**src/rtl/mcp_pkg.sv**
```systemverilog
// Shared types and sizing helpers for the MCP bus sender.
package mcp_pkg;

   // Launch FSM: idle, enable-high window, enable-low spacing window.
   typedef enum logic [1:0] {
      IDLE = 2'd0,
      SEND = 2'd1,
      GAP  = 2'd2
   } state_t;

   function automatic int max2(input int a, input int b);
      return (a > b) ? a : b;
   endfunction

   // The counter must hold the largest reload value (count-1), so
   // sizing to max+1 leaves headroom and still works for 1-cycle windows.
   function automatic int cnt_w(input int hold, input int gap);
      return $clog2(max2(hold, gap) + 1);
   endfunction

endpackage

```
**src/rtl/mcp_pending_buf.sv**
```systemverilog
// Single-entry holding register. It parks one word that arrives while a
// transfer is already on the bus.
module mcp_pending_buf
   import mcp_pkg::*;
#(
   parameter int WIDTH = 8
) (
   input  logic             clk,
   input  logic             rst,
   input  logic             wr,
   input  logic [WIDTH-1:0] wr_data,
   input  logic             rd,
   output logic             full,
   output logic [WIDTH-1:0] data
);

   logic             valid_reg;
   logic [WIDTH-1:0] data_reg;

   // A read empties the slot and a write fills it. The owner never
   // raises both in one cycle, because a write needs an empty slot and
   // a read needs a full one.
   always_ff @(posedge clk or posedge rst) begin
      if (rst) begin
         valid_reg <= 1'b0;
         data_reg  <= '0;
      end else begin
         if (rd) begin
            valid_reg <= 1'b0;
         end
         if (wr) begin
            valid_reg <= 1'b1;
            data_reg  <= wr_data;
         end
      end
   end

   assign full = valid_reg;
   assign data = data_reg;

endmodule

```
**src/rtl/mcp_bus_sender.sv**
```systemverilog
// Source-domain launch stage of the MCP bus synchroniser. It holds the
// bus stable while the enable is high for HOLD_CYCLES. It then keeps the
// enable low for at least GAP_CYCLES. One extra word can be queued.
module mcp_bus_sender
   import mcp_pkg::*;
#(
   parameter int BUS_WIDTH   = 8,
   parameter int HOLD_CYCLES = 4,
   parameter int GAP_CYCLES  = 4
) (
   input  logic                 i_CLK,
   input  logic                 i_RST,
   input  logic [BUS_WIDTH-1:0] i_data,
   input  logic                 i_valid,
   output logic                 o_ready,
   output logic [BUS_WIDTH-1:0] o_unsync_bus,
   output logic                 o_bus_enable,
   output logic                 o_busy
);

   localparam int CW = cnt_w(HOLD_CYCLES, GAP_CYCLES);
   localparam logic [CW-1:0] HOLD_LOAD = CW'(HOLD_CYCLES - 1);
   localparam logic [CW-1:0] GAP_LOAD  = CW'(GAP_CYCLES - 1);

   state_t               state;
   logic [CW-1:0]        counter;
   logic [BUS_WIDTH-1:0] bus_reg;
   logic                 enable_reg;

   logic                 handshake;
   logic                 count_done;
   logic                 pend_wr;
   logic                 pend_rd;
   logic                 pend_full;
   logic [BUS_WIDTH-1:0] pend_data;

   assign handshake  = i_valid && o_ready;
   assign count_done = (counter == '0);

   // A word accepted while a window is running goes to the pending slot.
   // The exception is the last GAP cycle: that word goes straight onto
   // the bus, so the gap stays exactly GAP_CYCLES long.
   assign pend_wr = handshake &&
                    ((state == SEND) || ((state == GAP) && !count_done));
   assign pend_rd = (state == GAP) && count_done && pend_full;

   mcp_pending_buf #(
      .WIDTH (BUS_WIDTH)
   ) u_pending (
      .clk     (i_CLK),
      .rst     (i_RST),
      .wr      (pend_wr),
      .wr_data (i_data),
      .rd      (pend_rd),
      .full    (pend_full),
      .data    (pend_data)
   );

   // Launch FSM: it loads the bus and raises the enable together, then
   // times the high and low windows with one down-counter.
   always_ff @(posedge i_CLK or posedge i_RST) begin
      if (i_RST) begin
         state      <= IDLE;
         counter    <= '0;
         bus_reg    <= '0;
         enable_reg <= 1'b0;
      end else begin
         case (state)
            IDLE: begin
               if (handshake) begin
                  bus_reg    <= i_data;
                  enable_reg <= 1'b1;
                  counter    <= HOLD_LOAD;
                  state      <= SEND;
               end
            end

            SEND: begin
               if (count_done) begin
                  enable_reg <= 1'b0;
                  counter    <= GAP_LOAD;
                  state      <= GAP;
               end else begin
                  counter <= counter - 1'b1;
               end
            end

            GAP: begin
               if (count_done) begin
                  if (pend_full) begin
                     // The queued word has priority; ready is low while the slot is full.
                     bus_reg    <= pend_data;
                     enable_reg <= 1'b1;
                     counter    <= HOLD_LOAD;
                     state      <= SEND;
                  end else if (handshake) begin
                     bus_reg    <= i_data;
                     enable_reg <= 1'b1;
                     counter    <= HOLD_LOAD;
                     state      <= SEND;
                  end else begin
                     state <= IDLE;
                  end
               end else begin
                  counter <= counter - 1'b1;
               end
            end

            default: begin
               state      <= IDLE;
               counter    <= '0;
               enable_reg <= 1'b0;
            end
         endcase
      end
   end

   assign o_ready      = !pend_full;
   assign o_unsync_bus = bus_reg;
   assign o_bus_enable = enable_reg;
   assign o_busy       = (state != IDLE) || pend_full;

endmodule

```
**config.mk**
```make
export PLATFORM = ihp-sg13g2
export DESIGN_NAME = mcp_bus_sender
export DESIGN_NICKNAME = d
export VERILOG_FILES = /design/src/rtl/mcp_pkg.sv /design/src/rtl/mcp_pending_buf.sv /design/src/rtl/mcp_bus_sender.sv
export SDC_FILE = /design/constraint.sdc
export NUM_CORES = 1
export LEC_CHECK = 0
export BUFFER_PORTS_ARGS = -buffer_cell sg13g2_buf_2
export CELL_PAD_IN_SITES_DETAIL_PLACEMENT = 1
export CELL_PAD_IN_SITES_GLOBAL_PLACEMENT = 1
export CORE_UTILIZATION = 35
export DETAILED_ROUTE_END_ITERATION = 10
export HOLD_SLACK_MARGIN = 0.03
export MAX_ROUTING_LAYER = Metal4
export PLACE_DENSITY = 0.72
export SLEW_MARGIN = 0
export SYNTH_ARGS = -nofsm -noshare
export SYNTH_HDL_FRONTEND = slang
export SYNTH_SLANG_ARGS = --single-unit
```
**constraint.sdc**
```tcl
create_clock -name i_CLK -period 1.4 [get_ports i_CLK]
set_input_delay 0.14 -clock i_CLK [delete_from_list [all_inputs] [get_ports i_CLK]]
set_output_delay 0.14 -clock i_CLK [all_outputs]
set_load 0.01 [all_outputs]
```
# Word level (Yosys, flattened, before mapping)
# Cells that the tools add are included.
[totals]
register_bits = 23
input_bits = 11
output_inout_bits = 11
word_cells = 51
[classes]
add_sub_neg = 1
eq_ne = 5
mux = 22
reduce_logical = 17
[ops]
columns = ["op", "n"]
rows = [
  ["8-bit two-way mux", 3],
  ["8-bit one-hot mux with 2 select lines", 1],
  ["3-bit two-way mux", 4],
  ["3-bit one-hot mux with 3 select lines", 1],
  ["1-bit two-way mux", 8],
  ["2-bit two-way mux", 3],
  ["2-bit inequality test (second input constant)", 3],
  ["2-bit one-hot mux with 3 select lines", 1],
  ["2-bit nonzero test", 3],
  ["1-bit logical AND", 5],
  ["2-bit AND reduction", 2],
  ["3-bit logical NOT", 1],
  ["1-bit one-hot mux with 3 select lines", 1],
  ["3-bit AND reduction", 1],
  ["3-bit by 1-bit subtractor with 3-bit output (second input constant)", 1],
  ["2-bit by 1-bit == test with 1-bit output (second input constant)", 1],
  ["2-bit == test (second input constant)", 1],
  ["1-bit logical NOT", 2],
  ["2-bit logical NOT", 1],
  ["1-bit logical OR", 2],
]

# Logic depth before layout (Yosys ltp)
# Gate-level depths: netlist (run 1).
[depth]
word_depth = 6
depth_mapped = 6
ltp_nobuf = 4

# Cells and area by module
# From an unflattened synthesis (run 1), not the netlist that was laid out.
[hier_totals]
hier_cells = 119
area_unflattened_um2 = 2122.4
[modules_own_cells]
columns = ["mod", "n_inst", "cells_per_inst", "area_each_um2", "seq_area_each_um2"]
rows = [
  ["mcp_bus_sender", 1, 98, 1467.4, 685.8],
  ["mcp_pending_buf", 1, 21, 655.0, 440.9],
]

# Least setup slack after synthesis (run 1)
# Ideal clock, no wire load.
[synth_timing]
path_kind = "register to register"
from = "register counter[0]"
to = "register bus_reg[0], in the netlist o_unsync_bus[0]"
setup_ns = 0.128
t_arrival_ns = 0.808
required_time_ns = 1.272
path_slack_ns = 0.464
path_stages_with_launch = 7
n_path_buf = 2
synth_period_minus_slack_ns = 0.936
path_cell_list = "dfrbpq_1 or3_1 buf_4 a21oi_2 o21ai_1 buf_4 a22oi_1"
[synth_between]
elab_chain_len = 3
[synth_lines]
columns = ["element", "line", "text"]
rows = [
  ["from (decl)", "mcp_bus_sender.sv:26", "logic [CW-1:0] counter;"],
  ["from (signal assigned)", "mcp_bus_sender.sv:84", "counter <= counter - 1'b1;"],
  ["from (signal assigned)", "mcp_bus_sender.sv:105", "counter <= counter - 1'b1;"],
  ["3-bit logical NOT", "mcp_bus_sender.sv:38", "assign count_done = (counter == '0);"],
  ["2-bit inequality test (no line)", "-", ""],
  ["2-bit AND reduction (no line)", "-", ""],
  ["to (signal assigned)", "mcp_bus_sender.sv:71", "bus_reg <= i_data;"],
  ["to (signal assigned)", "mcp_bus_sender.sv:92", "bus_reg <= pend_data;"],
  ["to (signal assigned)", "mcp_bus_sender.sv:97", "bus_reg <= i_data;"],
  ["to (decl)", "mcp_bus_sender.sv:27", "logic [BUS_WIDTH-1:0] bus_reg;"],
]
# Every way passes these cells.
# A chain may end at the register's enable or synchronous reset.

# Worst setup path in the final report (run 1)
[layout_timing]
from = "register state[0]"
to = "output port o_busy"
[layout_between]
elab_chain_len = 2
[layout_lines]
columns = ["element", "line", "text"]
rows = [
  ["from (decl)", "mcp_bus_sender.sv:25", "state_t state;"],
  ["from (signal assigned)", "mcp_bus_sender.sv:63", "state <= IDLE;"],
  ["from (signal assigned)", "mcp_bus_sender.sv:74", "state <= SEND;"],
  ["from (signal assigned)", "mcp_bus_sender.sv:82", "state <= GAP;"],
  ["2-bit nonzero test", "mcp_bus_sender.sv:121", "assign o_busy = (state != IDLE) || pend_full;"],
  ["1-bit logical OR", "mcp_bus_sender.sv:121", ""],
  ["to (decl)", "mcp_bus_sender.sv:18", "output logic o_busy"],
]
# Every way passes these cells.

==> results of run 1 <==
## Yosys cell counts, types with 3 or more instances
library cell	count
sg13g2_inv_1	13
sg13g2_nand3_1	20
sg13g2_nor2b_1	4
sg13g2_nand2_1	9
sg13g2_a21oi_1	3
sg13g2_nand4_1	10
sg13g2_buf_1	6
sg13g2_a22oi_1	10
sg13g2_nand3b_1	6
sg13g2_nand2b_1	4
sg13g2_dfrbpq_1	23
sg13g2_buf_2	4
sg13g2_o21ai_1	21
sg13g2_and2_1	4
sg13g2_nor3_1	5
## final cells by class
| cell class | count | area [sq um] |
|---|---|---|
| fillers | 483 | 3840 |
| inverters | 13 | 70.8 |
| flip-flops and latches | 23 | 1130 |
| repair buffers | 38 | 314 |
| multi-input cells | 112 | 1120 |
| clock inverters | 1 | 5.44 |
| clock buffers | 5 | 72.6 |
## worst paths after layout
check / endpoint / slack, ns
hold reg to reg: o_unsync_bus[3]$_DFFE_PP0P_ / 0.30
min in group asynchronous: u_pending.data[5]$_DFFE_PP0P_ / 0.34
max in group asynchronous: counter[2]$_DFF_PP0_ / 0.75
setup reg to reg: o_unsync_bus[2]$_DFFE_PP0P_ / 0.24
hold / removal: u_pending.data[2]$_DFFE_PP0P_ / 0.16
setup / recovery: o_busy / 0.24
## cell families (layout without fill, tap and decap cells)
family / Yosys count / count (layout) / synth area share
multiplexers: 2 / 2 / 0.0150
flip-flops: 23 / 23 / 0.465
AO/OA/AOI/OAI: 38 / 38 / 0.157
buffers and inverters: 25 / 57 / 0.0741
AND/OR/NAND/NOR: 72 / 72 / 0.289
## repair_timing
action | CTS | global route
gates resized for setup | 0 | 1
setup buffers | 0 | 0
endpoints found under the setup margin | 0 | 1
## layer usage
metal | GRT usage | vias to the layer above
Metal1 | - | 657
Metal2 | 0.157 | 603
Metal3 | 0.0799 | 37
Metal4 | 0.00408 | 0
Metal5 | - | -
## through the flow
stage               hold slack (ns)  power, mW  worst slack, ns
detailed placement            0.290      0.864            0.261
global placement              0.277      0.862            0.297
global route                  0.156       1.17           0.0869
finish                        0.159       1.14            0.238
CTS                           0.150       1.14           0.0846
floorplan                     0.250      0.842            0.464
## critical path, cell delays in order (launching register included)
cell and delay, ns:
sg13g2_dfrbpq_1 0.24, sg13g2_buf_1 0.19, sg13g2_nor2_2 0.22, sg13g2_nand2_1 0.09, sg13g2_buf_2 0.09
## power by group
group	total [mW]	internal (mW)	switching [mW]
Combinational	0.0405	0.0151	0.0254
Clock	0.284	0.134	0.150
Sequential	0.814	0.812	0.00165
==> flow_results.org, run 1 <==
** Floorplan
- The initial utilization of the core area, before any placement, comes to 0.370.
- Total number of tap cells :: 0
- Standard-cell rows :: 21
- The core region is 6550 sq um.
- The die is 118 um tall.
- Floorplan die area :: 14000 sq um
- From left edge to right edge, the die measures 118 um.
- I/O pin count :: 22

** Detailed routing
- The first detailed-routing pass ran for 4 iterations.
- In the routed design, unresolved DRC markers number 0.
- DR vias :: 1297
- DR top layer :: Metal4
- After detailed routing, the wire length on Metal2 is 3.10 mm.
- Average vias per placed instance :: 6.76
- The count of nets left with antenna violations once routing finished came out at 0.
- Routed WL per cell :: 28.8 um
- Detailed routing placed a total of 2.24 mm of wire on Metal3.
- Routed Wire Length :: 5.53 mm
- After the first detailed-routing iteration, the DRC count stood at 103.
- Summed over all nets, wire length on Metal4 after detailed routing comes to 195 um.

** Timing
- Number of setup violations in the final report :: 0
- In the final timing run, aggregate negative setup slack is 0 ns.
- Tightest Pin Transition :: 0.390 ns
- In the finished design, the share of the clock period the worst path needs comes to 0.830.
- Hold Violations, Final :: 0
- Setup repair after global routing left no endpoint under its margin.
- In this run the tightest slew margin relative to its limit is 0.844.
- Max Fclk :: 861 MHz
- Clock skew on the completed layout was measured at 0.00822 ns.
- The max-fanout violation count was 0.
- Min cycle time layout :: 1.16 ns
- Final number of max-transition violations :: 0

** Finish
- Relative to the synthesized area, the layout overhead comes to 11.8%.
- Of the cells placed in the final design, the portion with a size suffix greater than 1 is 0.161.
- Final core utilization :: 0.414
- Total Nets Final :: 204
- The count of cells in the finished layout, fillers not included, comes to 192.
- The library cells used most frequently in the layout, excluding fill and tap cells, are 23 x sg13g2_dfrbpq_1, 21 x sg13g2_o21ai_1, 21 x sg13g2_buf_2, 20 x sg13g2_nand3_1, 17 x sg13g2_buf_1.
- Leaving out fill and tap cells, the most frequent cell in the layout is sg13g2_dfrbpq_1.
- Number of antenna repair diodes :: 0
- Area of all placed cells without fillers :: 2710 sq um

** Job
- Number of max-cap violations :: 0

** Min path
- Origin of the worst min-delay path :: i_data[2]
- Class of the tightest hold or removal check :: input port to flip-flop
- Along the worst hold path, the cell count comes to 3.

** Placement
- The placed instances occupy a cell area of 2630 sq um.
- Final GP Congestion :: 0.551
- Instance count after placement with tap cells included :: 186
- Half-perimeter wire length after detailed placement :: 4.32 mm
- Buffers added on ports :: 21

** Synthesis
- Netlist cell types :: 27
- By area the synthesized netlist is led by sg13g2_dfrbpq_1 46%, sg13g2_o21ai_1 7.9%, sg13g2_nand3_1 7.5%, sg13g2_nand4_1 4.5%, sg13g2_a22oi_1 4.5%.
- In the synthesized netlist the dominant register cell turns out to be sg13g2_dfrbpq_1.
- Summed over all instances, the cell type with the most area after synthesis is sg13g2_dfrbpq_1.
- Synthesis produced 160 cells.
- The share of synthesized area in the top cell type comes to 0.465.
- Each instance of the synthesized netlist takes up on average 15.2 sq um.
- Proportion of synthesized chip area in sequential cells :: 0.465
- For this run, the number of Yosys warnings is 1.
- Total standard cell area after synthesis :: 2420 sq um
- Post-Syn Nets :: 171
- The synthesized design contains 23 register bits.

** Setup path
- Along the worst path, the maximum fanout reaches 8.
- The number of cells on the worst reg-to-reg path is 5.
- Reg-to-Reg Start :: state[1]$_DFFE_PP0P_
- Data arrives at the worst endpoint at 1.02 ns.
- Tracing the worst setup path back leads to its startpoint at state[0]$_DFFE_PP0P_.
- Endpoint kind of the worst setup timing path :: output port
- Required time reported for the critical path endpoint :: 1.26 ns
- Kind of start point of the critical path :: flip-flop
- Worst Setup Path Type :: flip-flop to output port

** Global routing
- Entering global routing, the biggest net connects 9 pins.
- For this run the aggregate overflow at the end of global routing stands at 0.
- The number of global-route vias before repair came to 1379.
- For this run, the total global-route usage over all layers was measured as 0.0803.
- The first global-routing pass estimated 9.01 mm of wire.
- Antenna violations before repair :: 0

** CTS
- After clock tree synthesis, the flow added hold-fix buffers numbering 0.
- Clock Tree Buf Depth :: 2
- CTS tree :: built
- Reg clk slew, reported paths :: 0.05 ns
- In this run, CTS created clock tree buffers numbering 5.
- For the worst-skew pair, the clock arrives at the later sink with an insertion delay of 0.19 ns.
- The root buffer cell chosen for the clock tree is sg13g2_buf_4.
- The clock net in this run drives a total of 23 sinks.
- # H-tree levels :: 2

** Power and ir drop
- Across the VDD grid, the largest voltage drop is 1530 uV.
- Leakage power total :: 230 nW
- In this run the power density over the cells is 420 nW/um^2.

** Outcome
- The flow ran to the end, and the final reports show no timing, DRC or antenna violations.
Power figures use the tool's default switching activity.
==> inputs of run 2 (changes only) <==
--- a/config.mk
+++ b/config.mk
@@ -12,7 +12,7 @@
 export DETAILED_ROUTE_END_ITERATION = 10
 export HOLD_SLACK_MARGIN = 0.03
 export MAX_ROUTING_LAYER = Metal4
-export PLACE_DENSITY = 0.72
+export PLACE_DENSITY = 0.74
 export SLEW_MARGIN = 0
 export SYNTH_ARGS = -nofsm -noshare
 export SYNTH_HDL_FRONTEND = slang
==> constraint.sdc (replaced) <==
create_clock -name i_CLK -period 1 [get_ports i_CLK]
set_input_delay 0.1 -clock i_CLK [delete_from_list [all_inputs] [get_ports i_CLK]]
set_output_delay 0.1 -clock i_CLK [all_outputs]
set_load 0.01 [all_outputs]
==> run 2 against run 1 <==
  * Power is 41% higher
  * Worst setup slack lost 0.22 ns
  * Clock power rose by 41%
  * Flip-flop and latch count unchanged
  * Sequential share of layout area down 1.8 points
  * Sequential power grew 40%
  * First-iteration DRC count shrank 42%
  * Non-clock buffer count is 10 higher
  * Clock skew shrank 0.0046 ns
  * Largest cell class unchanged
==> flow_results.org, run 2 (synthesis gave the netlist of run 1 again) <==
** Finish
- The count of inserted antenna diode cells was 0 (unchanged).
- Area of all placed cells without fillers :: 2830 sq um (+4.4%)
- Share of cells above drive strength 1 :: 0.223 (+0.0613)
- Area growth from synthesis to final layout :: 16.8%
- The post-layout net count was 214 (+4.9%).
- Most frequent cells in the layout :: 30 x sg13g2_buf_2, 23 x sg13g2_dfrbpq_1, 21 x sg13g2_o21ai_1, 20 x sg13g2_nand3_1
- Most common library cell in the layout ignoring fill and taps :: sg13g2_buf_2

** Setup path
- The combined buffer and inverter count along the critical path was 2 (unchanged).
- Worst R2R Setup Slack :: 0.02 ns (-0.22 ns)
- Dominant delay contributor by cell family on the critical path :: simple AND/OR/NAND/NOR gates
- Worst-path cell chain :: buf_2, inv_1, nor4_1, nor4_1, a21o_1
- Kind of start point of the critical path :: flip-flop
- Highest net fanout along the worst path :: 7 (-1)
- Worst-path cell with the longest stage delay :: sg13g2_dfrbpq_1
- Counting stages on the worst path, the most repeated cell is sg13g2_nor4_1.
- Stage delay of the slowest cell on the critical path :: 0.24 ns (about the same)
- The required time of the critical path was 1.09 ns (-0.17 ns).
- The critical path arrival was 1.06 ns (+0.04 ns).
- STA classifies the critical path endpoint as a flip-flop.
- By startpoint and endpoint, the worst setup path is classified as flip-flop to flip-flop.

** Power and ir drop
- The share of power burned in combinational logic was 0.039 (+0.003).
- Leakage power total :: 226 nW (-1.8%)
- The fraction of power consumed by the clock network is 0.250 (about the same).
- Highest ir drop seen on vdd :: 6900 uV (+350%)
- Share of power burned in registers :: 0.710 (-0.005)
- The switching power came to 0.251 mW (+42%).
- The net switching share of the total power came to 0.157 (+0.000974).
- Areal power density over the cells :: 566 nW/um^2 (+35%)
- Overall power after layout :: 1.60 mW (+41%)
- Internal power contribution :: 1.35 mW (+40%)

** Timing
- Tightest Pin Transition :: 0.195 ns (-0.195 ns)
- Clock skew after layout :: 0.00359 ns (-0.00463 ns)
- Number of max-fanout violations in the final report :: 0 (unchanged)
- The final count of negative-setup-slack endpoints was 0 (unchanged).
- Min cycle time layout :: 0.977 ns
- RSZ-0062 raised after global routing :: yes
- Sum Neg Setup Slack :: 0 ns (unchanged)
- Tightest slew margin relative to the limit :: 0.922 (+0.0778)
- Hold Violations, Final :: 0 (unchanged)
- Derived from the worst setup path, the maximum achievable clock frequency is 1020 MHz.
- In the finished design, the share of the clock period the worst path needs comes to 0.977.
- The number of pins with negative max-slew slack in the final report was 0 (unchanged).

** CTS
- # H-tree levels :: 2 (unchanged)
- The register clock-pin slew on the reported worst setup and hold paths is 0.05 ns (about the same).
- The clock buffer count from CTS is 5 (unchanged).
- Insertion delay to the later sink of the worst-skew pair :: 0.19 ns (about the same)
- CTS tree :: built
- In this run the clock root is driven by a sg13g2_buf_4.
- The worst-case clock buffer depth was 2 (unchanged).
- The number of clock sinks came to 23 (unchanged).

** Detailed routing
- DRC viols :: 0 (unchanged)
- Routed WL per cell :: 27.3 um (-5.3%)
- Antenna viol nets, final :: 0 (unchanged)
- The Metal4 wire length was 132 um (-32%).
- Routed Wire Length :: 5.51 mm (-0.38%)
- The count of TritonRoute iterations in the first routing pass came to 4 (unchanged).
- The via density per instance is 6.73 (-0.41%).
- The detailed-routed wire length on Metal3 is 2.36 mm (+5.5%).
- The number of violations reported at the end of detailed-routing iteration 0 came to 60 (-42%).
- Metal2 routed wirelength after detailed routing :: 3.02 mm (-2.6%)
- DR vias :: 1359 (+4.8%)

** Floorplan
- Starting utilization of the core area :: 0.370 (unchanged)
- Floorplan die area :: 14000 sq um (unchanged)
- The number of core rows came to 21 (unchanged).
- The die width is 118 um (unchanged).
- The top-level port count came to 22 (unchanged).
- The number of well taps came to 0 (unchanged).
- The standard cell core area is 6550 sq um (unchanged).
- The vertical die dimension is 118 um (unchanged).

** Min path
- The worst hold path belongs to the class input port to flip-flop.

** Global routing
- Maximum number of pins on one net before global-route repair :: 9 (unchanged)
- Total track usage :: 0.0785 (-0.00184)
- The number of global-route vias before repair is 1426 (+3.4%).
- Total overflow reported by the global router :: 0 (unchanged)
- Wire length of the first global-routing pass :: 8.85 mm (-1.8%)
- The number of antenna violations at the first check in global routing was 0 (unchanged).

** Placement
- Final GP Congestion :: 0.557 (+0.94%)
- Half-perimeter wire length after detailed placement :: 4.25 mm (-1.7%)
- Area of placed instances :: 2710 sq um (+3.0%)
- The number of I/O port buffers was 21 (unchanged).

** Outcome
- Run status :: finished clean

** Job
- Number of max-cap violations :: 0 (unchanged)
-- run 2: metrics by stage --
stage	setup WS [ns]	utilization	instances	hold slack (ns)
finish	0.0227	0.432	202	0.122
floorplan	0.0637	-	160	0.210
global placement	0.0654	0.413	193	0.279
global route	-0.0202	0.432	202	0.105
CTS	0.0135	0.425	199	0.109
detailed placement	0.0335	0.413	193	0.284
-- run 2: power by group through the flow --
stage	Sequential [mW]	Combinational (mW)	Clock [mW]
detailed placement	1.15	0.0608	0
global placement	1.15	0.0583	0
global route	1.14	0.0696	0.463
CTS	1.14	0.0613	0.419
finish	1.14	0.0631	0.401
floorplan	1.15	0.0259	0
-- run 2: cell type report --
type,count,area [sq um]
Timing Repair Buffer,48,432
Inverter,13,70.8
Sequential cell,23,1130
Clock inverter,1,5.44
Clock buffer,5,72.6
Fill cell,474,3720
Multi-Input combinational cell,112,1120
-- run 2: worst min-delay path, cell delays in order --
cell	delay, ns
sg13g2_buf_2	0.07
sg13g2_nand2_1	0.05
sg13g2_nand4_1	0.04
-- run 2: what timing repair did --
| item | CTS | global route |
|---|---|---|
| resized for setup | 0 | 7 |
| setup buffers | 0 | 3 |
| hold buffers | 0 | 0 |
| endpoints found under the setup margin | 0 | 18 |
-- run 2: final timing paths --
path                                             startpoint                            end  cells after the start
max in group asynchronous                             i_RST  u_pending.data[0]$_DFFE_PP0P_                      3
min in group asynchronous                             i_RST    o_unsync_bus[5]$_DFFE_PP0P_                      2
worst min register to register  o_unsync_bus[7]$_DFFE_PP0P_    o_unsync_bus[7]$_DFFE_PP0P_                      2
worst max register to register         state[1]$_DFFE_PP0P_           counter[0]$_DFF_PP0_                      5
worst max-delay path                   state[1]$_DFFE_PP0P_           counter[0]$_DFF_PP0_                      5
worst min-delay path                              i_data[1]  u_pending.data[1]$_DFFE_PP0P_                      3
-- run 2: per-layer routing --
layer	GRT usage	vias up	part of all wire
Metal5	-	-	0
Metal1	-	680	-
Metal2	0.145	639	0.55
Metal3	0.0860	40	0.43
Metal4	0.00170	0	0.024
